Note: the PDK is modified. The flow below ran on IHP SG13G2 with a modified .lib file, in which the cells' delays, pin capacitances and power were randomly rescaled. The results are therefore not those of the original IHP SG13G2. The other PDK files (.lef, .gds, wire RC) are unchanged.

## src/rtl/snespad_pkg.sv

```systemverilog
// snespad_pkg: shared frame FSM state type, parameter limits and default
// timing constants for the multi-pad SNES/NES controller reader.
package snespad_pkg;

    // Frame sequencer states
    typedef enum logic [2:0] {
        IDLE,
        LATCH,
        SCLOW,
        SCHIGH,
        DONE
    } state_e;

    // Legal parameter ranges
    localparam int unsigned NPADS_MIN = 1;
    localparam int unsigned NPADS_MAX = 4;
    localparam int unsigned NBITS_MIN = 8;
    localparam int unsigned NBITS_MAX = 32;

    // Default timing (ns)
    localparam int unsigned DEF_CLK_PER_NS = 40;
    localparam int unsigned DEF_HALF_NS    = 6000;
    localparam int unsigned DEF_POLL_NS    = 16_000_000;

    // Prescaler terminal counts must never be zero
    function automatic int unsigned at_least_one(input int unsigned v);
        return (v == 0) ? 1 : v;
    endfunction

endpackage

```

## src/rtl/snespad_tick.sv

```systemverilog
// snespad_tick: free-running prescaler producing a one-cycle pulse every
// TERM cycles while en_i is high; counter is held at zero when disabled.
module snespad_tick #(
    parameter int unsigned TERM = 1
) (
    input  logic clk_i,
    input  logic rstn_i,
    input  logic en_i,
    output logic tick_o
);

    localparam int unsigned CW = (TERM > 1) ? $clog2(TERM) : 1;

    logic [CW-1:0] cnt_q, cnt_d;
    logic          last;

    // Terminal-count detect and next count value
    always_comb begin
        last   = (cnt_q == CW'(TERM - 1));
        tick_o = en_i && last;
        if (!en_i || last) begin
            cnt_d = '0;
        end else begin
            cnt_d = cnt_q + 1'b1;
        end
    end

    // Counter register
    always_ff @(posedge clk_i or negedge rstn_i) begin
        if (!rstn_i) begin
            cnt_q <= '0;
        end else begin
            cnt_q <= cnt_d;
        end
    end

endmodule

```

## src/rtl/snespad_multi.sv

```systemverilog
// snespad_multi: reads NPADS SNES/NES controllers sharing one clock/latch
// pair. Frames start on start_i or the auto-poll prescaler and deliver all
// pads' buttons (1 = pressed) with a one-cycle valid_o pulse.
// Optional feature macro: SNESPAD_EDGE_EN adds pressed_o / released_o.
module snespad_multi
    import snespad_pkg::*;
#(
    parameter int unsigned CLK_PER_NS = DEF_CLK_PER_NS,
    parameter int unsigned NPADS      = 2,
    parameter int unsigned NBITS      = 16,
    parameter int unsigned HALF_NS    = DEF_HALF_NS,
    parameter int unsigned POLL_NS    = DEF_POLL_NS
) (
    input  logic                   clk_i,
    input  logic                   rstn_i,
    input  logic                   en_i,
    input  logic                   start_i,
    output logic                   dclock_o,
    output logic                   dlatch_o,
    input  logic [NPADS-1:0]       sdata_i,
    output logic [NPADS*NBITS-1:0] vdata_o,
    output logic                   valid_o,
`ifdef SNESPAD_EDGE_EN
    output logic [NPADS*NBITS-1:0] pressed_o,
    output logic [NPADS*NBITS-1:0] released_o,
`endif
    output logic                   busy_o
);

    localparam int unsigned TICK_TERM = at_least_one(HALF_NS / CLK_PER_NS);
    localparam int unsigned POLL_TERM = at_least_one(POLL_NS / CLK_PER_NS);
    localparam int unsigned BW        = $clog2(NBITS + 1);
    localparam int unsigned VW        = NPADS * NBITS;

    if (NPADS < NPADS_MIN || NPADS > NPADS_MAX) begin : g_bad_npads
        $error("snespad_multi: NPADS out of range");
    end
    if (NBITS < NBITS_MIN || NBITS > NBITS_MAX) begin : g_bad_nbits
        $error("snespad_multi: NBITS out of range");
    end

    logic tick;
    logic poll;

    snespad_tick #(.TERM(TICK_TERM)) u_tick (
        .clk_i  (clk_i),
        .rstn_i (rstn_i),
        .en_i   (1'b1),
        .tick_o (tick)
    );

    snespad_tick #(.TERM(POLL_TERM)) u_poll (
        .clk_i  (clk_i),
        .rstn_i (rstn_i),
        .en_i   (en_i),
        .tick_o (poll)
    );

    // ------------------------------------------------------------------
    // Input synchroniser (idle-high so an unplugged pad reads released)
    // ------------------------------------------------------------------
    logic [NPADS-1:0] meta_q, sync_q;

    // Two-flop synchroniser per pad data line
    always_ff @(posedge clk_i or negedge rstn_i) begin
        if (!rstn_i) begin
            meta_q <= '1;
            sync_q <= '1;
        end else begin
            meta_q <= sdata_i;
            sync_q <= meta_q;
        end
    end

    // ------------------------------------------------------------------
    // Frame FSM
    // ------------------------------------------------------------------
    state_e        state_q, state_d;
    logic          req_q, req_d;
    logic          lcnt_q, lcnt_d;
    logic [BW-1:0] bcnt_q, bcnt_d;
    logic          shift_en;

    // State, pending-request and counter registers
    always_ff @(posedge clk_i or negedge rstn_i) begin
        if (!rstn_i) begin
            state_q <= IDLE;
            req_q   <= 1'b0;
            lcnt_q  <= 1'b0;
            bcnt_q  <= '0;
        end else begin
            state_q <= state_d;
            req_q   <= req_d;
            lcnt_q  <= lcnt_d;
            bcnt_q  <= bcnt_d;
        end
    end

    // Next-state logic; bcnt_q counts bits already sampled. After the last
    // bit is taken one more SCLOW/SCHIGH pair runs so the pad sees NBITS
    // clock pulses, matching the console's framing.
    always_comb begin
        state_d  = state_q;
        req_d    = req_q;
        lcnt_d   = lcnt_q;
        bcnt_d   = bcnt_q;
        shift_en = 1'b0;
        unique case (state_q)
            IDLE: begin
                if (start_i || poll) begin
                    req_d = 1'b1;
                end
                if (tick && (req_q || start_i || poll)) begin
                    state_d = LATCH;
                    req_d   = 1'b0;
                    lcnt_d  = 1'b0;
                    bcnt_d  = '0;
                end
            end
            LATCH: begin
                if (tick) begin
                    if (lcnt_q) begin
                        shift_en = 1'b1;
                        bcnt_d   = BW'(1);
                        state_d  = SCLOW;
                    end else begin
                        lcnt_d = 1'b1;
                    end
                end
            end
            SCLOW: begin
                if (tick) begin
                    state_d = SCHIGH;
                end
            end
            SCHIGH: begin
                if (tick) begin
                    if (bcnt_q == BW'(NBITS)) begin
                        state_d = DONE;
                    end else begin
                        shift_en = 1'b1;
                        bcnt_d   = bcnt_q + 1'b1;
                        state_d  = SCLOW;
                    end
                end
            end
            DONE: begin
                state_d = IDLE;
            end
            default: begin
                state_d = IDLE;
            end
        endcase
    end

    // ------------------------------------------------------------------
    // Outputs and datapath
    // ------------------------------------------------------------------
    logic          dclock_q, dclock_d;
    logic          dlatch_q, dlatch_d;
    logic          busy_q, busy_d;
    logic          valid_q, valid_d;
    logic [VW-1:0] vdata_q, vdata_d;
    logic [VW-1:0] sr_q, sr_d;

    // Output decode from the upcoming state so pad lines come straight off flops
    always_comb begin
        dclock_d = (state_d != SCLOW);
        dlatch_d = (state_d == LATCH);
        busy_d   = (state_d != IDLE);
        valid_d  = (state_q == DONE);
        vdata_d  = valid_d ? sr_q : vdata_q;
    end

    // Per-pad shift-left, first bit ends in the MSB, stored as pressed=1
    always_comb begin
        sr_d = sr_q;
        if (shift_en) begin
            for (int unsigned p = 0; p < NPADS; p++) begin
                sr_d[p*NBITS +: NBITS] = {sr_q[p*NBITS +: NBITS-1], ~sync_q[p]};
            end
        end
    end

    // Output and shift-register flops
    always_ff @(posedge clk_i or negedge rstn_i) begin
        if (!rstn_i) begin
            dclock_q <= 1'b1;
            dlatch_q <= 1'b0;
            busy_q   <= 1'b0;
            valid_q  <= 1'b0;
            vdata_q  <= '0;
            sr_q     <= '0;
        end else begin
            dclock_q <= dclock_d;
            dlatch_q <= dlatch_d;
            busy_q   <= busy_d;
            valid_q  <= valid_d;
            vdata_q  <= vdata_d;
            sr_q     <= sr_d;
        end
    end

    assign dclock_o = dclock_q;
    assign dlatch_o = dlatch_q;
    assign busy_o   = busy_q;
    assign valid_o  = valid_q;
    assign vdata_o  = vdata_q;

`ifdef SNESPAD_EDGE_EN
    logic [VW-1:0] pressed_q, pressed_d;
    logic [VW-1:0] released_q, released_d;

    // Edge detect against the previously delivered frame (vdata_q)
    always_comb begin
        pressed_d  = '0;
        released_d = '0;
        if (valid_d) begin
            pressed_d  = sr_q & ~vdata_q;
            released_d = ~sr_q & vdata_q;
        end
    end

    // Edge flags pulse together with valid_o
    always_ff @(posedge clk_i or negedge rstn_i) begin
        if (!rstn_i) begin
            pressed_q  <= '0;
            released_q <= '0;
        end else begin
            pressed_q  <= pressed_d;
            released_q <= released_d;
        end
    end

    assign pressed_o  = pressed_q;
    assign released_o = released_q;
`endif

endmodule
```

## config.mk

```make
export PLATFORM = ihp-sg13g2
export DESIGN_NAME = snespad_multi
export DESIGN_NICKNAME = d
export VERILOG_FILES = /design/src/rtl/snespad_pkg.sv /design/src/rtl/snespad_tick.sv /design/src/rtl/snespad_multi.sv
export SDC_FILE = /design/constraint.sdc
export NUM_CORES = 1
export LEC_CHECK = 0
export ABC_AREA = 1
export BUFFER_PORTS_ARGS = -buffer_cell sg13g2_buf_2
export CELL_PAD_IN_SITES_DETAIL_PLACEMENT = 0
export CELL_PAD_IN_SITES_GLOBAL_PLACEMENT = 1
export CORE_MARGIN = 20
export CORE_UTILIZATION = 25
export DETAILED_ROUTE_END_ITERATION = 8
export GPL_TIMING_DRIVEN = 0
export LIB_FILES = /design/modified/sg13g2_stdcell_typ_1p20V_25C.lib
export PLACE_DENSITY_LB_ADDON = 0.25
export RECOVER_POWER = 100
export SETUP_SLACK_MARGIN = 0.5
export SKIP_LAST_GASP = 1
export SYNTH_ARGS = -nofsm -noshare
export SYNTH_HDL_FRONTEND = slang
export SYNTH_SLANG_ARGS = --single-unit
```

## constraint.sdc

```tcl
create_clock -name clk_i -period 1.4 [get_ports clk_i]
set_clock_uncertainty 0.05 [all_clocks]
set_input_delay 0.14 -clock clk_i [delete_from_list [all_inputs] [get_ports clk_i]]
set_output_delay 0.14 -clock clk_i [all_outputs]
set_load 0.01 [all_outputs]
```

## ihp-sg13g2_excerpts/config.mk

```make
# Excerpt of ihp-sg13g2/config.mk
# A value set with ?= is a default, which the design's own settings replace.
export DONT_USE_CELLS += \
sg13g2_lgcp_1 \
sg13g2_sighold \
sg13g2_slgcp_1 \
sg13g2_dfrbp_2
export MIN_ROUTING_LAYER    ?= Metal2
export MAX_ROUTING_LAYER    ?= Metal5
```

## ihp-sg13g2_excerpts/tech.lef

```lef
# Excerpt of ihp-sg13g2/lef/sg13g2_tech.lef
LAYER Metal1
  TYPE ROUTING ;
  DIRECTION HORIZONTAL ;
  PITCH 0.42 ;
  WIDTH 0.16 ;
END Metal1
LAYER Metal2
  TYPE ROUTING ;
  DIRECTION VERTICAL ;
  PITCH 0.48 ;
  WIDTH 0.20 ;
END Metal2
LAYER Metal3
  TYPE ROUTING ;
  DIRECTION HORIZONTAL ;
  PITCH 0.42 ;
  WIDTH 0.20 ;
END Metal3
LAYER Metal4
  TYPE ROUTING ;
  DIRECTION VERTICAL ;
  PITCH 0.48 ;
  WIDTH 0.20 ;
END Metal4
LAYER Metal5
  TYPE ROUTING ;
  DIRECTION HORIZONTAL ;
  PITCH 0.42 ;
  WIDTH 0.20 ;
END Metal5
# Excerpt of ihp-sg13g2/lef/sg13g2_stdcell.lef
SITE CoreSite
  CLASS CORE ;
  SIZE 0.48 BY 3.78 ;
END CoreSite
```

## ihp-sg13g2_excerpts/setRC.tcl

```tcl
# Excerpt of ihp-sg13g2/setRC.tcl
# Resistance in kohm and capacitance in pF, per um of wire. Final timing uses extracted values instead.
set_layer_rc -layer Metal2 -resistance 2.53519E-03 -capacitance 1.69121E-04
set_layer_rc -layer Metal3 -resistance 1.54329E-03 -capacitance 1.82832E-04
set_layer_rc -layer Metal4 -resistance 6.31424E-04 -capacitance 1.66454E-04
set_layer_rc -layer Metal5 -resistance 6.84051E-04 -capacitance 8.57431E-05
set_wire_rc -signal -resistance 2.07259E-03 -capacitance 1.73072E-04
set_wire_rc -clock -resistance 2.48603E-03 -capacitance 1.44812E-04
```

## ihp-sg13g2_excerpts/modified/cells.lib

```liberty
/* Modified .lib (not the original IHP SG13G2 values) */
/* Excerpt of the modified library that the flow read. It holds, for a selection of cell families,
   the type with the most instances after synthesis of the first run. It also covers part of the
   worst setup path after synthesis of the first run. Delay tables are given for some arcs of that
   path, cut to the rows and columns near its slews and loads. Further tables are examples, with
   their first few index points only. Everything else is left out. */
/* /design/modified/sg13g2_stdcell_typ_1p20V_25C.lib (modified) */
library (sg13g2_stdcell_typ_1p20V_25C) {
  delay_model : table_lookup;
  capacitive_load_unit (1,pf);
  leakage_power_unit : "1pW";
  time_unit : "1ns";
  voltage_unit : "1V";
  input_threshold_pct_fall : 50;
  input_threshold_pct_rise : 50;
  nom_voltage : 1.2;
  output_threshold_pct_fall : 50;
  output_threshold_pct_rise : 50;
  slew_lower_threshold_pct_fall : 20;
  slew_lower_threshold_pct_rise : 20;
  slew_upper_threshold_pct_fall : 80;
  slew_upper_threshold_pct_rise : 80;
  power_lut_template (POWER_7x7ds1) {
    variable_1 : input_transition_time;
    variable_2 : total_output_net_capacitance;
  }
  lu_table_template (TIMING_DELAY_7x7ds1) {
    variable_1 : input_net_transition;
    variable_2 : total_output_net_capacitance;
  }
  power_lut_template (passive_POWER_7x1ds1) {
    variable_1 : input_transition_time;
  }
  cell (sg13g2_a21oi_1) {
    area : 9.072;
    cell_leakage_power : 66.3967;
    pin (Y) {
      direction : "output";
      function : "!((A1*A2)+B1)";
      timing () {
        related_pin : "A1";
        timing_sense : negative_unate;
        timing_type : combinational;
        cell_rise (TIMING_DELAY_7x7ds1) {
          index_1 ("0.0186, 0.0966");
          index_2 ("0.001, 0.0234");
          values ( \
            "0.0304916, 0.116157", \
            "0.0472211, 0.137255" \
          );
        }
      }
    }
    pin (A1) {
      direction : "input";
      capacitance : 0.00213988;
    }
    pin (A2) {
      direction : "input";
      capacitance : 0.00216514;
    }
    pin (B1) {
      direction : "input";
      capacitance : 0.00204359;
    }
  }
  cell (sg13g2_and2_1) {
    area : 9.072;
    cell_leakage_power : 85.3182;
    pin (X) {
      direction : "output";
      function : "(A*B)";
      timing () {
        related_pin : "A";
        timing_sense : positive_unate;
        timing_type : combinational;
        cell_rise (TIMING_DELAY_7x7ds1) {
          index_1 ("0.0186, 0.0966, 0.174");
          index_2 ("0.001, 0.0234");
          values ( \
            "0.052375, 0.106715", \
            "0.0778049, 0.132914", \
            "0.0944927, 0.150254" \
          );
        }
      }
    }
    pin (A) {
      direction : "input";
      capacitance : 0.00211032;
    }
    pin (B) {
      direction : "input";
      capacitance : 0.00210498;
    }
  }
  cell (sg13g2_buf_1) {
    area : 7.2576;
    cell_leakage_power : 100.388;
    pin (X) {
      direction : "output";
      function : "A";
      timing () {
        related_pin : "A";
        timing_sense : positive_unate;
        timing_type : combinational;
        cell_rise (TIMING_DELAY_7x7ds1) {
          index_1 ("0.0186, 0.0966, 0.174");
          index_2 ("0.001, 0.0234, 0.039");
          values ( \
            "0.0377727, 0.0876394, 0.120757", \
            "0.0630605, 0.113413, 0.146585", \
            "0.0788789, 0.129792, 0.162901" \
          );
        }
      }
    }
    pin (A) {
      direction : "input";
      capacitance : 0.00212759;
    }
  }
  cell (sg13g2_dfrbpq_1) {
    area : 48.9888;
    cell_leakage_power : 490.095;
    pin (Q) {
      direction : "output";
      function : "IQ";
      timing () {
        related_pin : "CLK";
        timing_sense : non_unate;
        timing_type : rising_edge;
        cell_rise (TIMING_DELAY_7x7ds1) {
          index_1 ("0.0186, 0.0966, 0.174");
          index_2 ("0.001, 0.0234, 0.039");
          values ( \
            "0.126613, 0.17946, 0.214546", \
            "0.157045, 0.210359, 0.245539", \
            "0.177837, 0.231053, 0.266224" \
          );
        }
      }
    }
    pin (CLK) {
      direction : "input";
      capacitance : 0.00193878;
      internal_power () {
        rise_power (passive_POWER_7x1ds1) {
          index_1 ("0.0186, 0.0966");
          values ( \
            "0.015576, 0.0150313" \
          );
        }
      }
    }
    pin (D) {
      direction : "input";
      capacitance : 0.000993734;
    }
    pin (RESET_B) {
      direction : "input";
      capacitance : 0.00356066;
    }
    ff (IQ,IQN) {
      clear : "RESET_B'";
      clocked_on : "CLK";
      next_state : "D";
    }
  }
  cell (sg13g2_inv_1) {
    area : 5.4432;
    cell_leakage_power : 45.9923;
    pin (Y) {
      direction : "output";
      function : "!(A)";
      timing () {
        related_pin : "A";
        timing_sense : negative_unate;
        timing_type : combinational;
        cell_rise (TIMING_DELAY_7x7ds1) {
          index_1 ("0.0186, 0.0966");
          index_2 ("0.001, 0.0234");
          values ( \
            "0.0117219, 0.0483912", \
            "0.022705, 0.072606" \
          );
        }
      }
    }
    pin (A) {
      direction : "input";
      capacitance : 0.00197854;
    }
  }
  cell (sg13g2_mux2_1) {
    area : 18.144;
    cell_leakage_power : 157.657;
    pin (X) {
      direction : "output";
      function : "(!S*A0)+(S*A1)";
      timing () {
        related_pin : "A0";
        timing_sense : positive_unate;
        timing_type : combinational;
        cell_rise (TIMING_DELAY_7x7ds1) {
          index_1 ("0.0186, 0.0966");
          index_2 ("0.001, 0.0234");
          values ( \
            "0.0458799, 0.0868911", \
            "0.0665036, 0.107708" \
          );
        }
      }
    }
    pin (A0) {
      direction : "input";
      capacitance : 0.00269713;
    }
    pin (A1) {
      direction : "input";
      capacitance : 0.00279807;
    }
    pin (S) {
      direction : "input";
      capacitance : 0.0048988;
    }
  }
  cell (sg13g2_nand2_1) {
    area : 7.2576;
    cell_leakage_power : 80.4331;
    pin (Y) {
      direction : "output";
      function : "!(A*B)";
      internal_power () {
        related_pin : "B";
        rise_power (POWER_7x7ds1) {
          index_1 ("0.0186, 0.0966, 0.174");
          index_2 ("0.001, 0.0234, 0.039");
          values ( \
            "0.00170715, 0.00183627, 0.00181467", \
            "0.00157364, 0.00171714, 0.00172169", \
            "0.00167546, 0.00166317, 0.00169565" \
          );
        }
      }
    }
    pin (A) {
      direction : "input";
      capacitance : 0.00251076;
    }
    pin (B) {
      direction : "input";
      capacitance : 0.00259096;
    }
  }
  cell (sg13g2_nand4_1) {
    area : 10.8864;
    pin (Y) {
      direction : "output";
      function : "!(A*B*C*D)";
      timing () {
        related_pin : "A";
        timing_sense : negative_unate;
        timing_type : combinational;
        cell_fall (TIMING_DELAY_7x7ds1) {
          index_1 ("0.0186, 0.0966");
          index_2 ("0.001, 0.0234");
          values ( \
            "0.0434281, 0.17952", \
            "0.0632957, 0.204821" \
          );
        }
      }
    }
    pin (A) {
      direction : "input";
      capacitance : 0.0024978;
    }
    pin (B) {
      direction : "input";
      capacitance : 0.002619;
    }
    pin (C) {
      direction : "input";
      capacitance : 0.00263529;
    }
    pin (D) {
      direction : "input";
      capacitance : 0.00260943;
    }
  }
  cell (sg13g2_nor2_1) {
    area : 7.2576;
    cell_leakage_power : 79.6066;
    pin (Y) {
      direction : "output";
      function : "!(A+B)";
    }
    pin (A) {
      direction : "input";
      capacitance : 0.00285824;
    }
    pin (B) {
      direction : "input";
      capacitance : 0.00274392;
    }
  }
  cell (sg13g2_nor2b_2) {
    area : 12.7008;
    pin (Y) {
      direction : "output";
      function : "!(A+!B_N)";
      timing () {
        related_pin : "A";
        timing_sense : negative_unate;
        timing_type : combinational;
        cell_rise (TIMING_DELAY_7x7ds1) {
          index_1 ("0.0186, 0.0966");
          index_2 ("0.001, 0.0468, 0.078");
          values ( \
            "0.0233486, 0.126858, 0.19539", \
            "0.038992, 0.153705, 0.222343" \
          );
        }
      }
    }
    pin (A) {
      direction : "input";
      capacitance : 0.00533135;
    }
    pin (B_N) {
      direction : "input";
      capacitance : 0.00251964;
    }
  }
  cell (sg13g2_nor3_2) {
    area : 16.3296;
    pin (Y) {
      direction : "output";
      function : "!(A+B+C)";
      timing () {
        related_pin : "C";
        timing_sense : negative_unate;
        timing_type : combinational;
        cell_rise (TIMING_DELAY_7x7ds1) {
          index_1 ("0.0186, 0.0966, 0.174, 0.3294");
          index_2 ("0.001, 0.0468, 0.078");
          values ( \
            "0.0351864, 0.19268, 0.296977", \
            "0.0528408, 0.214958, 0.3198", \
            "0.0636812, 0.23822, 0.343019", \
            "0.0785749, 0.283334, 0.391313" \
          );
        }
      }
    }
    pin (A) {
      direction : "input";
      capacitance : 0.00541411;
    }
    pin (B) {
      direction : "input";
      capacitance : 0.00540669;
    }
    pin (C) {
      direction : "input";
      capacitance : 0.00523754;
    }
  }
  cell (sg13g2_o21ai_1) {
    area : 9.072;
    cell_leakage_power : 110.177;
    pin (Y) {
      direction : "output";
      function : "!((A1+A2)*B1)";
      timing () {
        related_pin : "A1";
        timing_sense : negative_unate;
        timing_type : combinational;
        cell_rise (TIMING_DELAY_7x7ds1) {
          index_1 ("0.0186, 0.0966");
          index_2 ("0.001, 0.0234");
          values ( \
            "0.0401049, 0.134176", \
            "0.057209, 0.153619" \
          );
        }
      }
      internal_power () {
        related_pin : "B1";
        rise_power (POWER_7x7ds1) {
          index_1 ("0.0186, 0.0966");
          index_2 ("0.001, 0.0234, 0.039");
          values ( \
            "0.0019678, 0.00256453, 0.00255567", \
            "0.00178959, 0.00229028, 0.00233556" \
          );
        }
      }
    }
    pin (A1) {
      direction : "input";
      capacitance : 0.00249495;
    }
    pin (A2) {
      direction : "input";
      capacitance : 0.00247204;
    }
    pin (B1) {
      direction : "input";
      capacitance : 0.00237513;
    }
  }
  cell (sg13g2_or3_1) {
    area : 12.7008;
    cell_leakage_power : 75.5923;
    pin (X) {
      direction : "output";
      function : "(A+B+C)";
      timing () {
        related_pin : "A";
        timing_sense : positive_unate;
        timing_type : combinational;
        cell_rise (TIMING_DELAY_7x7ds1) {
          index_1 ("0.0186, 0.0966");
          index_2 ("0.001, 0.0234");
          values ( \
            "0.0413161, 0.0846061", \
            "0.0674829, 0.111025" \
          );
        }
      }
    }
    pin (A) {
      direction : "input";
      capacitance : 0.0022051;
    }
    pin (B) {
      direction : "input";
      capacitance : 0.00214849;
    }
    pin (C) {
      direction : "input";
      capacitance : 0.00204262;
    }
  }
  cell (sg13g2_xnor2_1) {
    area : 14.5152;
    cell_leakage_power : 107.122;
    pin (Y) {
      direction : "output";
      function : "!(A^B)";
      timing () {
        related_pin : "A";
        timing_sense : non_unate;
        timing_type : combinational;
        cell_rise (TIMING_DELAY_7x7ds1) {
          index_1 ("0.0186, 0.0966, 0.174");
          index_2 ("0.001, 0.0234");
          values ( \
            "0.0489565, 0.167773", \
            "0.073744, 0.196725", \
            "0.0891425, 0.22173" \
          );
        }
      }
    }
    pin (A) {
      direction : "input";
      capacitance : 0.00562179;
    }
    pin (B) {
      direction : "input";
      capacitance : 0.00508831;
    }
  }
}
```

The following results are with the modified .lib, not the original.
Use of the excerpt's cells after synthesis of the first run --
Cells by type:
- dfrbpq_1 | number 109, area 5339.8 um^2
- nand2_1 | number 80, area 580.6 um^2
- inv_1 | number 77, area 419.1 um^2
- o21ai_1 | number 74, area 671.3 um^2
- nor2_1 | number 38, area 275.8 um^2
- buf_1 | number 14, area 101.6 um^2
- a21oi_1 | number 12, area 108.9 um^2
- nand4_1 | number 8, area 87.1 um^2
- nor3_2 | number 5, area 81.6 um^2
- mux2_1 | number 4, area 72.6 um^2
- xnor2_1 | number 3, area 43.5 um^2
- nor2b_2 | number 3, area 38.1 um^2
- or3_1 | number 1, area 12.7 um^2
- and2_1 | number 1, area 9.1 um^2
- types not in the excerpt (8) | number 37, area 364.7 um^2
- all cells | number 466, area 8206.5 um^2

Worst setup path after synthesis of the first run, arc by arc --
No wires, ideal clock.
Launch: path type reg-to-reg, launch clock arrival 0.0000 ns
Arc by arc:
- dfrbpq_1 | pins CLK -> Q, transitions rise -> rise, input slew 0.0000 ns, output load 0.0106 pF, arc delay 0.1420 ns, arrival at the output 0.1420 ns
- nand2_2 | pins A -> Y, transitions rise -> fall, input slew 0.0438 ns, output load 0.0122 pF, arc delay 0.0462 ns, arrival at the output 0.1882 ns
- nor2b_2 | pins A -> Y, transitions fall -> rise, input slew 0.0396 ns, output load 0.0081 pF, arc delay 0.0442 ns, arrival at the output 0.2323 ns
- nand4_1 | pins A -> Y, transitions rise -> fall, input slew 0.0417 ns, output load 0.0071 pF, arc delay 0.0870 ns, arrival at the output 0.3193 ns
- nor2b_2 | pins A -> Y, transitions fall -> rise, input slew 0.0891 ns, output load 0.0107 pF, arc delay 0.0615 ns, arrival at the output 0.3808 ns
- nand4_1 | pins A -> Y, transitions rise -> fall, input slew 0.0557 ns, output load 0.0097 pF, arc delay 0.1067 ns, arrival at the output 0.4875 ns
- nor3_2 | pins C -> Y, transitions fall -> rise, input slew 0.1101 ns, output load 0.0082 pF, arc delay 0.0804 ns, arrival at the output 0.5680 ns
- nand4_1 | pins A -> Y, transitions rise -> fall, input slew 0.0761 ns, output load 0.0071 pF, arc delay 0.0964 ns, arrival at the output 0.6644 ns
- nor2b_2 | pins A -> Y, transitions fall -> rise, input slew 0.0920 ns, output load 0.0082 pF, arc delay 0.0559 ns, arrival at the output 0.7203 ns
- nand4_1 | pins A -> Y, transitions rise -> fall, input slew 0.0489 ns, output load 0.0022 pF, arc delay 0.0583 ns, arrival at the output 0.7786 ns
- a21oi_1 | pins A1 -> Y, transitions fall -> rise, input slew 0.0512 ns, output load 0.0010 pF, arc delay 0.0374 ns, arrival at the output 0.8160 ns
At the end point: arrival time 0.8160 ns, data required time 1.2538 ns, path slack 0.4378 ns

The following results are with the modified .lib, not the original.
==> run summary, run 1 <==
The run finished, with violations left. The checks that failed: fanout limit. The total CTS buffers is 17. The startpoint type of the worst setup path is a flip-flop.

Clock latency on the worst-skew pair, taken at its later pin, is 0.21 ns. The total leakage power is 1164 nW. Adding up every negative setup slack in the final design gives 0 ns. The path class of the lowest-slack min-delay path is in -> reg. The areal power density over the cells is between 800 and 900 nW/um^2. The first global-routing pass estimated 23920 um of wire. The total of endpoints with negative setup slack in the final report is 0.

The max-fanout violation count came out at 1. The routed layout has ~3600 vias. The H-tree level count came out at 4. The fmax is 0.8287 GHz. The post-synthesis share of cell area spent on and, or, nand and nor gates came out at 0.1733. The worst hold path begins at en_i. The synthesized-area fraction occupied by xor and xnor cells came out at 0.005306. The total congestion overflow after global routing is 0. The buffer cell driving the clock tree root is buf_8. After routing the design area is 10440 um^2. The worst hold path cell count is 3. The via density per instance is around 5.6.

Tap insertion was completed with 0 tapcells. The worst-margin pin slew is about 0.16 ns. The arrival time reported for the critical path endpoint came out at 1.28 ns. The initial antenna violation count was 0. The detailed router finished its first iteration with ~140 violations. The number of top-level design ports came out at 42. The number of buffers added on ports came out at 41.

The via count of the first global-routing pass came out at 3768. Synthesis handed over a netlist of around 470 instances. The peak supply drop is 9357 uV.

The routability congestion estimate from global placement is 0.4613. Clock tree synthesis found a total of approximately 110 sinks. The fraction of the mapped netlist area in compound gates is 0.09839. In the finished design, the share of the clock period the worst path needs comes to 0.8619. Setup repair after global routing could not meet its margin everywhere. The clock tree buffer depth came out at 2. When the netlist entered floorplanning its net count stood at about 470.

In the global route stage, overall resource usage came out at 0.04291. The slack of the worst reg-to-reg path is 0.19 ns. Detailed placement finished with a half-perimeter wire length of between 10000 and 15000 um. The per-cell routed wire length is 23.96 um.

The worst slew slack as a fraction of its limit is 0.9379. The leading cell type in the layout, fill and taps excluded is buf_1. The post-route antenna net violation count came out at 0.

The final layout net count came out at 637. The CTS clock-pin slew for the worst setup and hold paths came out at about 0.020 ns. The final-report hold violation count came out at 0.

The area growth from synthesis to layout is 27.17%. The data required time of the critical path came out at ~1.5 ns. In the layout the commonest cells are buf_1 (134), dfrbpq_1 (103), inv_1 (75), nand2_1 (75), o21ai_1 (74). The maximum number of pins on one net before global-route repair came out at 17. By area, the combinational part of the netlist is dominated by simple AND/OR/NAND/NOR gates.

The number of diodes came out at 0. The post-placement cell area is between 8000 and 9000 um^2. The post-placement cell count came out at between 500 and 600. TritonCTS built the clock tree.

The count of pins over their slew limit is 0. The minimum period implied by the final worst setup slack is around 1.2 ns. The post-synthesis mux area share is 0.008844.

Of the cells placed in the final design, the portion with a size suffix greater than 1 is 0.1203. The die covers between 40000 and 50000 um^2. The worst hold slack after final layout came out at roughly 0.013 ns. The count of standard-cell rows is between 40 and 50. STA classifies the critical path endpoint as a flip-flop. The initial standard-cell utilization of the core is 0.2553. The worst hold endpoint is u_poll.cnt_q[6]. The floorplan die width is about 220 um. The number of non-filler instances in the completed layout came out at between 600 and 700. The count of yosys warnings during synthesis is 1. The highest net fanout along the worst path came out at 6. The post-synthesis average cell area came out at 17.61 um^2.

The endpoint of the worst register-to-register path is bcnt_q[0]. The first detailed-routing pass ran for 4 iterations. Summing every instance area after synthesis gives 8207 um^2.

The area of the core region is approximately 32000 um^2. Counting flops and latches in the post-synthesis netlist gives between 100 and 150. The most used flip-flop cell after synthesis is dfrbpq_1. The max capacitance violation total came out at 0.

The setup path with the least slack is of type reg -> reg. The final layout contains routed wiring with a total length of approximately 15000 um. The number of cells on the worst reg-to-reg path came out at 14. The die extent in y came out at 221.2 um. After synthesis, the netlist uses 22 different library cells. The remaining design rule violation count is 0.

The startpoint identified for the worst register-to-register timing path is u_tick.cnt_q[0]. Of the synthesized area, sequential elements account for 0.6507.
==> cell families (layout without fill, tap and decap cells) <==
kind of cell           Yosys count  in the layout
buffers and inverters           91            257
AO/OA/AOI/OAI                   88             88
XOR/XNOR                         3              3
AND/OR/NAND/NOR                171            171
flip-flops                     109            109
multiplexers                     4              4
==> worst max-delay path by stage <==
stage                            end  cells after the start  slack (ns)       startpoint
floorplan           u_poll.cnt_q[18]                     10        0.44  u_poll.cnt_q[0]
global placement             sr_q[3]                      1        0.16           rstn_i
detailed placement  u_poll.cnt_q[17]                     10        0.21  u_poll.cnt_q[0]
CTS                 u_poll.cnt_q[17]                     11        0.25  u_poll.cnt_q[0]
global route               bcnt_q[0]                     13         0.1  u_tick.cnt_q[0]
finish                     bcnt_q[0]                     14        0.19  u_tick.cnt_q[0]
==> power breakdown <==
part	internal (mW)	switching [mW]
logic	0.0303	0.0514
registers	5.91	0.00235
clock network	1.77	0.774
total	7.71	0.828
==> routing by layer <==
metal	up-vias	track usage	share of wire	wire, um
Metal1	1938	-	-	-
Metal3	33	0.07134	0.44	6689
Metal4	0	0	0.0081	123
Metal5	-	0	0	0
Metal2	1579	0.1037	0.55	8331
==> repair_timing <==
action | 4_1_cts | 5_1_grt
pin swaps | 20 | 25
resized for setup | 63 | 47
setup endpoints to repair | 89 | 77
setup buffers | 50 | 19
endpoints found under the hold margin | 2 | 1
hold buffers | 2 | 1
==> flip-flops by register name, indices dropped and copies added (netlist names) <==
name,count
state_q,3
sr_q,32
valid_o,1
u_poll.cnt_q,19
sync_q,2
bcnt_q,5
req_q,1
meta_q,2
u_tick.cnt_q,8
dlatch_o,1
lcnt_q,1
dclock_o,1
busy_o,1
vdata_o,32
==> Yosys cell counts (2+ instances only) <==
| cell type | n | area [um^2] |
|---|---|---|
| dfrbpq_1 | 109 | 5340 |
| inv_1 | 77 | 419.1 |
| nand3b_1 | 2 | 25.40 |
| a21oi_1 | 12 | 108.9 |
| nand2_1 | 80 | 580.6 |
| nand4_1 | 8 | 87.09 |
| nor3_1 | 20 | 181.4 |
| buf_1 | 14 | 101.6 |
| o21ai_1 | 74 | 671.3 |
| mux2_1 | 4 | 72.58 |
| xnor2_1 | 3 | 43.55 |
| nand3_1 | 5 | 45.36 |
| nor4_1 | 6 | 65.32 |
| nor3_2 | 5 | 81.65 |
| nor2b_2 | 3 | 38.10 |
| nor2_1 | 38 | 275.8 |
==> through the flow <==
stage | utilization | power, mW | setup WS, ns
after floorplan | - | 5.957 | 0.4379
after global placement | 0.2670 | 6.000 | 0.1615
after detailed placement | 0.2745 | 6.011 | 0.2105
after CTS | 0.3210 | 8.608 | 0.2517
after global routing | 0.3246 | 8.713 | 0.09512
final | 0.3246 | 8.538 | 0.1933
==> area by class of cell <==
type                       instances  area (um^2)
buffer                            14        150.6
clock buffer                      17        749.3
clock inverter                     3        16.33
fill                            2145        21710
inverter                          77        431.8
multi-input combinational        266         2433
sequential                       109         5351
timing repair buffer             146         1305
==> worst max-delay path, cell delays in order, from the launching register on <==
cell	delay, ns
dfrbpq_1	0.14
inv_1	0.02
nor2_1	0.03
inv_1	0.03
nor3_1	0.08
nand2_1	0.05
dlygate4sd3_1	0.30
buf_1	0.06
inv_1	0.06
a21oi_1	0.05
nand2_1	0.05
nand2_2	0.05
buf_1	0.08
nand2_1	0.03
o21ai_1	0.03
Power figures use the tool's default switching activity.
==> inputs of run 2 (changes only) <==
--- a/config.mk
+++ b/config.mk
@@ -5,7 +5,7 @@
 export SDC_FILE = /design/constraint.sdc
 export NUM_CORES = 1
 export LEC_CHECK = 0
-export ABC_AREA = 1
+export ABC_AREA = 0
 export BUFFER_PORTS_ARGS = -buffer_cell sg13g2_buf_2
 export CELL_PAD_IN_SITES_DETAIL_PLACEMENT = 0
 export CELL_PAD_IN_SITES_GLOBAL_PLACEMENT = 1
The following results are with the modified .lib, not the original.
==> run summary, run 2 <==
The most common cell in the netlist is dfrbpq_1. The worst register-to-register path begins at u_tick.cnt_q[4]. The number of iterations in the first detailed-routing pass is 4 (unchanged). The die extent in y was 222.0 um (+0.35%). The via count of the first global-routing pass came out at 3232 (-14%). The fmax is 0.8436 GHz (+1.8%).

The minimum period implied by the final worst setup slack came out at 1.185 ns (-0.02125 ns). The Metal2 routed wirelength after detailed routing is 7759 um (-6.9%). The startpoint identified for the worst hold timing path is en_i.

The count of routing violations after the opening detailed-route iteration came to 81 (-43%). The final layout net count is 517 (-19%). The number of buffers added on ports is 41 (unchanged).

The number of top-level design ports came out at 42 (unchanged). The area of the die came to 49270 um^2 (+0.71%). The areal power density over the cells is 825.2 nW/um^2 (+0.87%). The wire length on Metal4 came out at 34 um (-72%).

The aggregate global-route resource usage came out at 0.03841 (-0.004498). The highest net fanout along the worst path was 8 (+2). The area of the multi-input gates came out at 2832 um^2 (+16%). The arrival time reported for the critical path endpoint came out at 1.26 ns (-0.02 ns). The total design power is 8.598 mW (+0.69%). The library cells used most frequently in the layout, excluding fill and tap cells, are buf_1 (124), dfrbpq_1 (104), mux2_1 (66). The most used flip-flop cell after synthesis is dfrbpq_1.

The final-report hold violation count was 0 (unchanged). The number of clock sinks came to 109 (unchanged). The clock tree buffer depth came out at 2 (unchanged). The worst slew slack as a fraction of its limit came out at 0.9296 (-0.008300). The final reports fail on fanout limit. The worst-margin pin slew came out at 0.1766 ns (+0.02081 ns). The count of yosys warnings during synthesis is 1 (unchanged). The initial antenna violation count came out at 0 (unchanged). The data required time of the critical path was 1.48 ns (about the same). The count of standard-cell rows came out at 47 (unchanged).

The worst hold slack after final layout came out at 0.02665 ns (+0.01322 ns). The tightest min-delay check is of the in -> reg type. The peak supply drop came out at 12940 uV (+38%). The per-cell routed wire length came to 26.26 um (+9.6%). The total CTS buffers is 17 (unchanged). The count of fill cells added during filler insertion came out at 2087 (-2.7%).

The worst setup path is of the reg -> reg kind. The combined area of all synthesized cells came out at 8277 um^2 (+0.86%). The number of nets produced by synthesis came out at 365 (-23%). The final design utilization is 0.3232 (-0.001421). The total number of vias is 3000 (-15%). The total congestion overflow after global routing is 0 (unchanged). The area occupied by registers came to 5349 um^2 (about the same). The maximum number of pins on one net before global-route repair came out at 17 (unchanged).

In the post-synthesis netlist, the biggest area contributors are dfrbpq_1 (65%), mux2_1 (14%), nor2_1 (3.1%). The critical path starts at u_tick.cnt_q[4]. The wire length of the first global-routing pass is 21410 um (-11%). TritonCTS built the clock tree. The flip-flop and latch count after synthesis came out at 109 (unchanged). The part of the cycle the worst path needs was 0.8468 (-0.01518). The total of endpoints with negative setup slack in the final report was 0 (unchanged).

The biggest area contributor in the post-synthesis netlist is dfrbpq_1. The number of diodes was 0 (unchanged). Setup repair after global routing could not meet its margin everywhere.

The accumulated negative setup slack is 0 ns (unchanged). The post-route antenna net violation count came out at 0 (unchanged). The share of cells above drive strength 1 is 0.1245 (+0.004268). The routability congestion estimate from global placement is 0.4598 (-0.33%). The max-fanout violation count was 1 (unchanged). The source-to-sink clock delay at the later pin of the worst-skew pair came out at 0.22 ns (about the same). The half-perimeter wire length after placement came out at 9511 um (-12%). The leading cell type in the layout, fill and taps excluded is buf_1. The number of cells produced by synthesis is 359 (-23%). The max capacitance violation total is 0 (unchanged).

The H-tree level count is 4 (unchanged). The Metal3 wire length was 5912 um (-12%). The worst setup path is captured at a flip-flop. The startpoint type of the worst setup path is a flip-flop. The total leakage power came out at 1177 nW (+1.1%).

The number of tap instances is 0 (unchanged). The worst hold path cell count came out at 3 (unchanged). The part of the Yosys area used for sequential elements was 0.6451 (-0.005560).

The post-synthesis average cell area is 23.06 um^2 (+31%). The number of cells on the worst reg-to-reg path came out at 10 (-4). Clock tree synthesis selected as its root buffer the cell buf_8. The total detailed-routing wirelength came out at 13710 um (-9.5%).

The initial standard-cell utilization of the core is 0.2568 (+0.001520). The CTS clock-pin slew for the worst setup and hold paths came to 0.02 ns (about the same). The flow ran to the end, but the final reports show violations. The area growth from synthesis to final layout is 25.87%. The share of the synthesized area in the top cell type is 0.6451 (-0.005560).

The area of the core region is 32230 um^2 (+0.27%). Ranked by instance count, the synthesized netlist is headed by dfrbpq_1 (109), mux2_1 (66), nor2_1 (35). The floorplan die width came to 222.0 um (+0.35%). The via density per instance is 5.747 (+2.3%). The remaining design rule violation count is 0 (unchanged). The count of pins over their slew limit is 0 (unchanged).

The distinct cell type count after synthesis came to 31 (+41%). Routed signal wires occupy layers up through Metal4.
==> run 2: changes by cell type after synthesis, moves of 11 or more <==
cell	previous run	this run
mux2_1	4	66
xnor2_1	3	14
nand2_1	80	15
o21ai_1	74	8
xor2_1	0	12
nor3_1	20	5
inv_1	77	17
==> run 2: area by class of cell <==
class / instances / share of cell area
Clock buffer: 20 / 0.07402
Buffer: 12 / 0.01358
Timing Repair Buffer: 133 / 0.1130
Inverter: 17 / 0.008882
Sequential cell: 109 / 0.5134
Clock inverter: 10 / 0.005225
Multi-Input combinational cell: 221 / 0.2719
==> run 2: worst paths after layout <==
| kind | end | slack [ns] |
|---|---|---|
| min in group asynchronous | u_tick.cnt_q[6] | 0.17 |
| setup / recovery | sr_q[20] | 0.21 |
| max in group asynchronous | sr_q[4] | 0.69 |
| hold reg to reg | sync_q[0] | 0.10 |
| hold / removal | u_poll.cnt_q[4] | 0.03 |
| setup reg to reg | sr_q[20] | 0.21 |
==> run 2: cell families (layout without fill, tap and decap cells) <==
family,count (synthesis),in the layout,share of synthesized area
DFF,109,109,0.6451
muxes,66,66,0.1447
xor gates and xnor gates,26,26,0.04559
buffers and inverters,29,192,0.02236
AOI/OAI and AO/OA,22,22,0.02652
and+or+nand+nor,107,107,0.1157
==> run 2: per-stage QoR <==
step,setup slack [ns],area [um^2],std cells
finish,0.2145,10420,522
global route,0.1856,10420,522
CTS,0.4180,10330,492
detailed placement,0.1061,8911,429
global placement,0.1762,8700,400
floorplan,0.4366,8328,359
==> run 2: timing repair <==
action / 4_1_cts / 5_1_grt
hold buffers: 2 / 0
setup buffers: 31 / 30
endpoints found under the hold margin: 2 / 0
setup endpoints to repair: 83 / 62
resized for setup: 45 / 42
pin swaps: 18 / 17
==> run 2: critical path, cell delays in order (launching register included) <==
cell	delay [ns]
dfrbpq_2	0.16
nor2b_1	0.08
and4_1	0.14
buf_8	0.06
nand2b_1	0.05
nor3_1	0.09
buf_1	0.14
buf_1	0.08
buf_1	0.11
buf_16	0.08
mux2_1	0.09
==> run 2: where the power goes <==
group / total, mW / internal (mW) / switching [mW]
clock: 2.59 / 1.82 / 0.774
combinational: 0.0732 / 0.0232 / 0.0499
sequential: 5.93 / 5.93 / 0.00442
==> run 2: layer usage <==
metal | GRT usage | up-vias
Metal1 | - | 1647
Metal2 | 0.09580 | 1339
Metal3 | 0.06148 | 14
Metal4 | 0 | 0
Metal5 | 0 | -
==> inputs of run 3 (changes only) <==
==> constraint.sdc (replaced) <==
create_clock -name clk_i -period 1.1 [get_ports clk_i]
set_clock_uncertainty 0.05 [all_clocks]
set_input_delay 0.11 -clock clk_i [delete_from_list [all_inputs] [get_ports clk_i]]
set_output_delay 0.11 -clock clk_i [all_outputs]
set_load 0.01 [all_outputs]
The following results are with the modified .lib, not the original.
==> run summary, run 3 (same netlist as run 2, synthesis figures left out) <==
The worst hold path cell count is 4 (+1). The standard cell with the maximum stage delay on the critical path is dfrbpq_1. The minimum period implied by the final worst setup slack is 1.073 ns (-0.1125 ns). The count of pins over their slew limit is 0 (unchanged).

The via density per instance came out at 5.455 (-5.1%). The areal power density over the cells was 949.8 nW/um^2 (+15%). The worst-margin pin slew came out at 0.1909 ns (+0.01422 ns). The count of buffer and inverter cells on the critical path was 5 (unchanged).

The wire length of the first global-routing pass came out at 22820 um (+6.6%). The endpoint of the worst register-to-register path is sr_q[17]. The total congestion overflow after global routing came to 0 (unchanged).

The total CTS buffers was 17 (unchanged). STA classifies the critical path startpoint as a flip-flop. The number of buffers added on ports is 41 (unchanged). The path class of the tightest hold or removal check is in -> reg. The worst hold slack after final layout came out at 0.04075 ns (+0.01411 ns).

The initial standard-cell utilization of the core came out at 0.2568 (unchanged). The total detailed-routing wirelength is 14820 um (+8.1%). The number of iterations in the first detailed-routing pass is 4 (unchanged). The number of diodes came out at 0 (unchanged). The total of endpoints with negative setup slack in the final report was 0 (unchanged).

The area of the die came out at 49270 um^2 (unchanged). The remaining design rule violation count was 0 (unchanged). The via count of the first global-routing pass is 3354 (+3.8%). The routability congestion estimate from global placement came out at 0.4666 (+1.5%).

The highest net fanout along the worst path is 5 (-3). The max capacitance violation total is 0 (unchanged). The final layout net count came out at 569 (+10%). The count of routing violations after the opening detailed-route iteration is 111 (+37%).

From synthesis to final layout, the design area changed by 39.87%. The worst slew slack as a fraction of its limit was 0.9239 (-0.005673). The maximum number of pins on one net before global-route repair came out at 17 (unchanged). The clock tree buffer depth is 2 (unchanged). The total leakage power was 1141 nW (-3.0%). The initial antenna violation count is 0 (unchanged). The total number of vias came out at 3142 (+4.7%).

The slack of the worst reg-to-reg path is 0.03 ns (-0.19 ns). The count of standard-cell rows was 47 (unchanged). The peak supply drop is 6114 uV (-53%). The area of the core region is 32230 um^2 (unchanged).

In this run the most critical hold path is launched from start_i. The aggregate global-route resource usage came to 0.04115 (+0.002735). The least setup slack across all paths after layout is 0.02708 ns (-0.1875 ns).

The per-cell routed wire length is 25.72 um (-2.0%). The CTS clock-pin slew for the worst setup and hold paths came out at 0.02 ns (about the same). The final-report hold violation count came out at 0 (unchanged).

The half-perimeter wire length after placement came to 9684 um (+1.8%). CTS placed an instance of buf_8 at the clock tree root. The worst register-to-register path begins at u_tick.cnt_q[4]. The part of the cycle the worst path needs was 0.9754 (+0.1286). The library cell used most frequently in the layout, excluding fill and tap cells, is buf_1.

The number of top-level design ports was 42 (unchanged). The data required time of the critical path came out at 1.18 ns (-0.30 ns). The worst setup path is captured at a flip-flop.

Setup repair after global routing could not meet its margin everywhere. The critical path class is reg -> reg. The checks that failed: fanout limit. For hold timing, the worst endpoint is lcnt_q. TritonCTS built the clock tree. The worst setup slack after placement came out at -0.1821 ns (-0.2881 ns). The arrival time reported for the critical path endpoint is 1.15 ns (-0.11 ns). The source-to-sink clock delay at the later pin of the worst-skew pair is 0.22 ns (about the same). The number of cells on the worst reg-to-reg path came out at 10 (unchanged). The number of clock sinks came to 109 (unchanged).

The H-tree level count came to 4 (unchanged). The max-fanout violation count was 1 (unchanged). The share of cells above drive strength 1 came out at 0.1858 (+0.06124).

The stage delay of the slowest cell on the critical path came out at 0.17 ns (about the same). The number of tap instances came out at 0 (unchanged). The top cell types in the final layout, fill and taps aside, are buf_1 (146), dfrbpq_1 (99), mux2_1 (66). The post-route antenna net violation count is 0 (unchanged). The die extent in y is 222.0 um (unchanged). The fmax is 0.9320 GHz (+10%). Walking the worst path, the cells encountered are nor2b_2 -> and4_1 -> buf_8 -> nand2b_1 -> nor3_2 -> buf_8 -> buf_16 -> buf_2 -> buf_16 -> mux2_1. The run finished, with violations left. On the critical path the largest part of the delay comes from simple AND/OR/NAND/NOR gates. The floorplan die width came to 222.0 um (unchanged).
run 3: cell count changes in the layout (fill, tap and decap cells not counted), moves of 4 or more:
cell	change
nor2_2	+5
buf_1	+22
nor3_2	+4
dfrbpq_2	+5
dfrbpq_1	-5
buf_8	+18
buf_16	+10
nor3_1	-4
nor2_1	-5
run 3: how the worst max path moves through the flow:
| stage | start | end | slack [ns] | cells after the start |
|---|---|---|---|---|
| final | u_tick.cnt_q[4] | sr_q[17] | 0.03 | 10 |
| after global routing | u_tick.cnt_q[4] | state_q[0] | 0.01 | 12 |
| after CTS | u_tick.cnt_q[0] | sr_q[16] | 0.11 | 9 |
| after detailed placement | u_tick.cnt_q[0] | sr_q[20] | -0.18 | 8 |
| after global placement | rstn_i | vdata_o[3] | -0.09 | 1 |
| after floorplan | u_tick.cnt_q[4] | sr_q[10] | 0.14 | 7 |
run 3: timing repair:
| action | 4_1_cts | 5_1_grt |
|---|---|---|
| hold endpoints to repair | 6 | 0 |
| hold buffers | 4 | 0 |
| pin swaps | 30 | 26 |
| setup endpoints to repair | 181 | 167 |
| gates resized for setup | 108 | 57 |
| setup buffers | 75 | 35 |
| gates cloned | 0 | 0 |
run 3: final cells by class:
class | instances | area (um^2)
flip-flops and latches | 109 | 5358
clock inverters | 12 | 65.32
inverters | 17 | 105.2
multi-input cells | 221 | 2883
repair buffers | 185 | 2090
fillers | 2036 | 20660
clock buffers | 20 | 771.1
plain buffers | 12 | 304.8
run 3: layer usage:
layer | wire length, um | track usage | vias to the layer above
Metal5 | 0 | 0 | -
Metal4 | 217 | 0 | 0
Metal3 | 6308 | 0.06521 | 34
Metal2 | 8289 | 0.1035 | 1366
Metal1 | - | - | 1742
run 3: per-stage QoR:
step                      instance area, um^2    util  cells  setup TNS (ns)  power [mW]
after floorplan                          8515       -    359               0       7.616
after global placement                   8887  0.2757    400          -5.718       7.669
after detailed placement                 9105  0.2825    430          -4.454       7.685
after CTS                               11400  0.3535    541               0       11.10
after global routing                    11580  0.3592    576               0       11.23
final                                   11580  0.3592    576               0       11.00
run 3: worst register-to-register path, stage delays in order (launching register included):
cell and delay (ns):
dfrbpq_1 0.17, nor2b_2 0.09, and4_1 0.15, buf_8 0.06, nand2b_1 0.05, nor3_2 0.09
buf_8 0.08, buf_16 0.05, buf_2 0.06, buf_16 0.05, mux2_1 0.08
run 3: power by group:
part / switching (mW) / total (mW) / internal (mW)
registers: 0.00499 / 7.55 / 7.55
logic: 0.0702 / 0.117 / 0.0470
clock network: 1.01 / 3.33 / 2.32
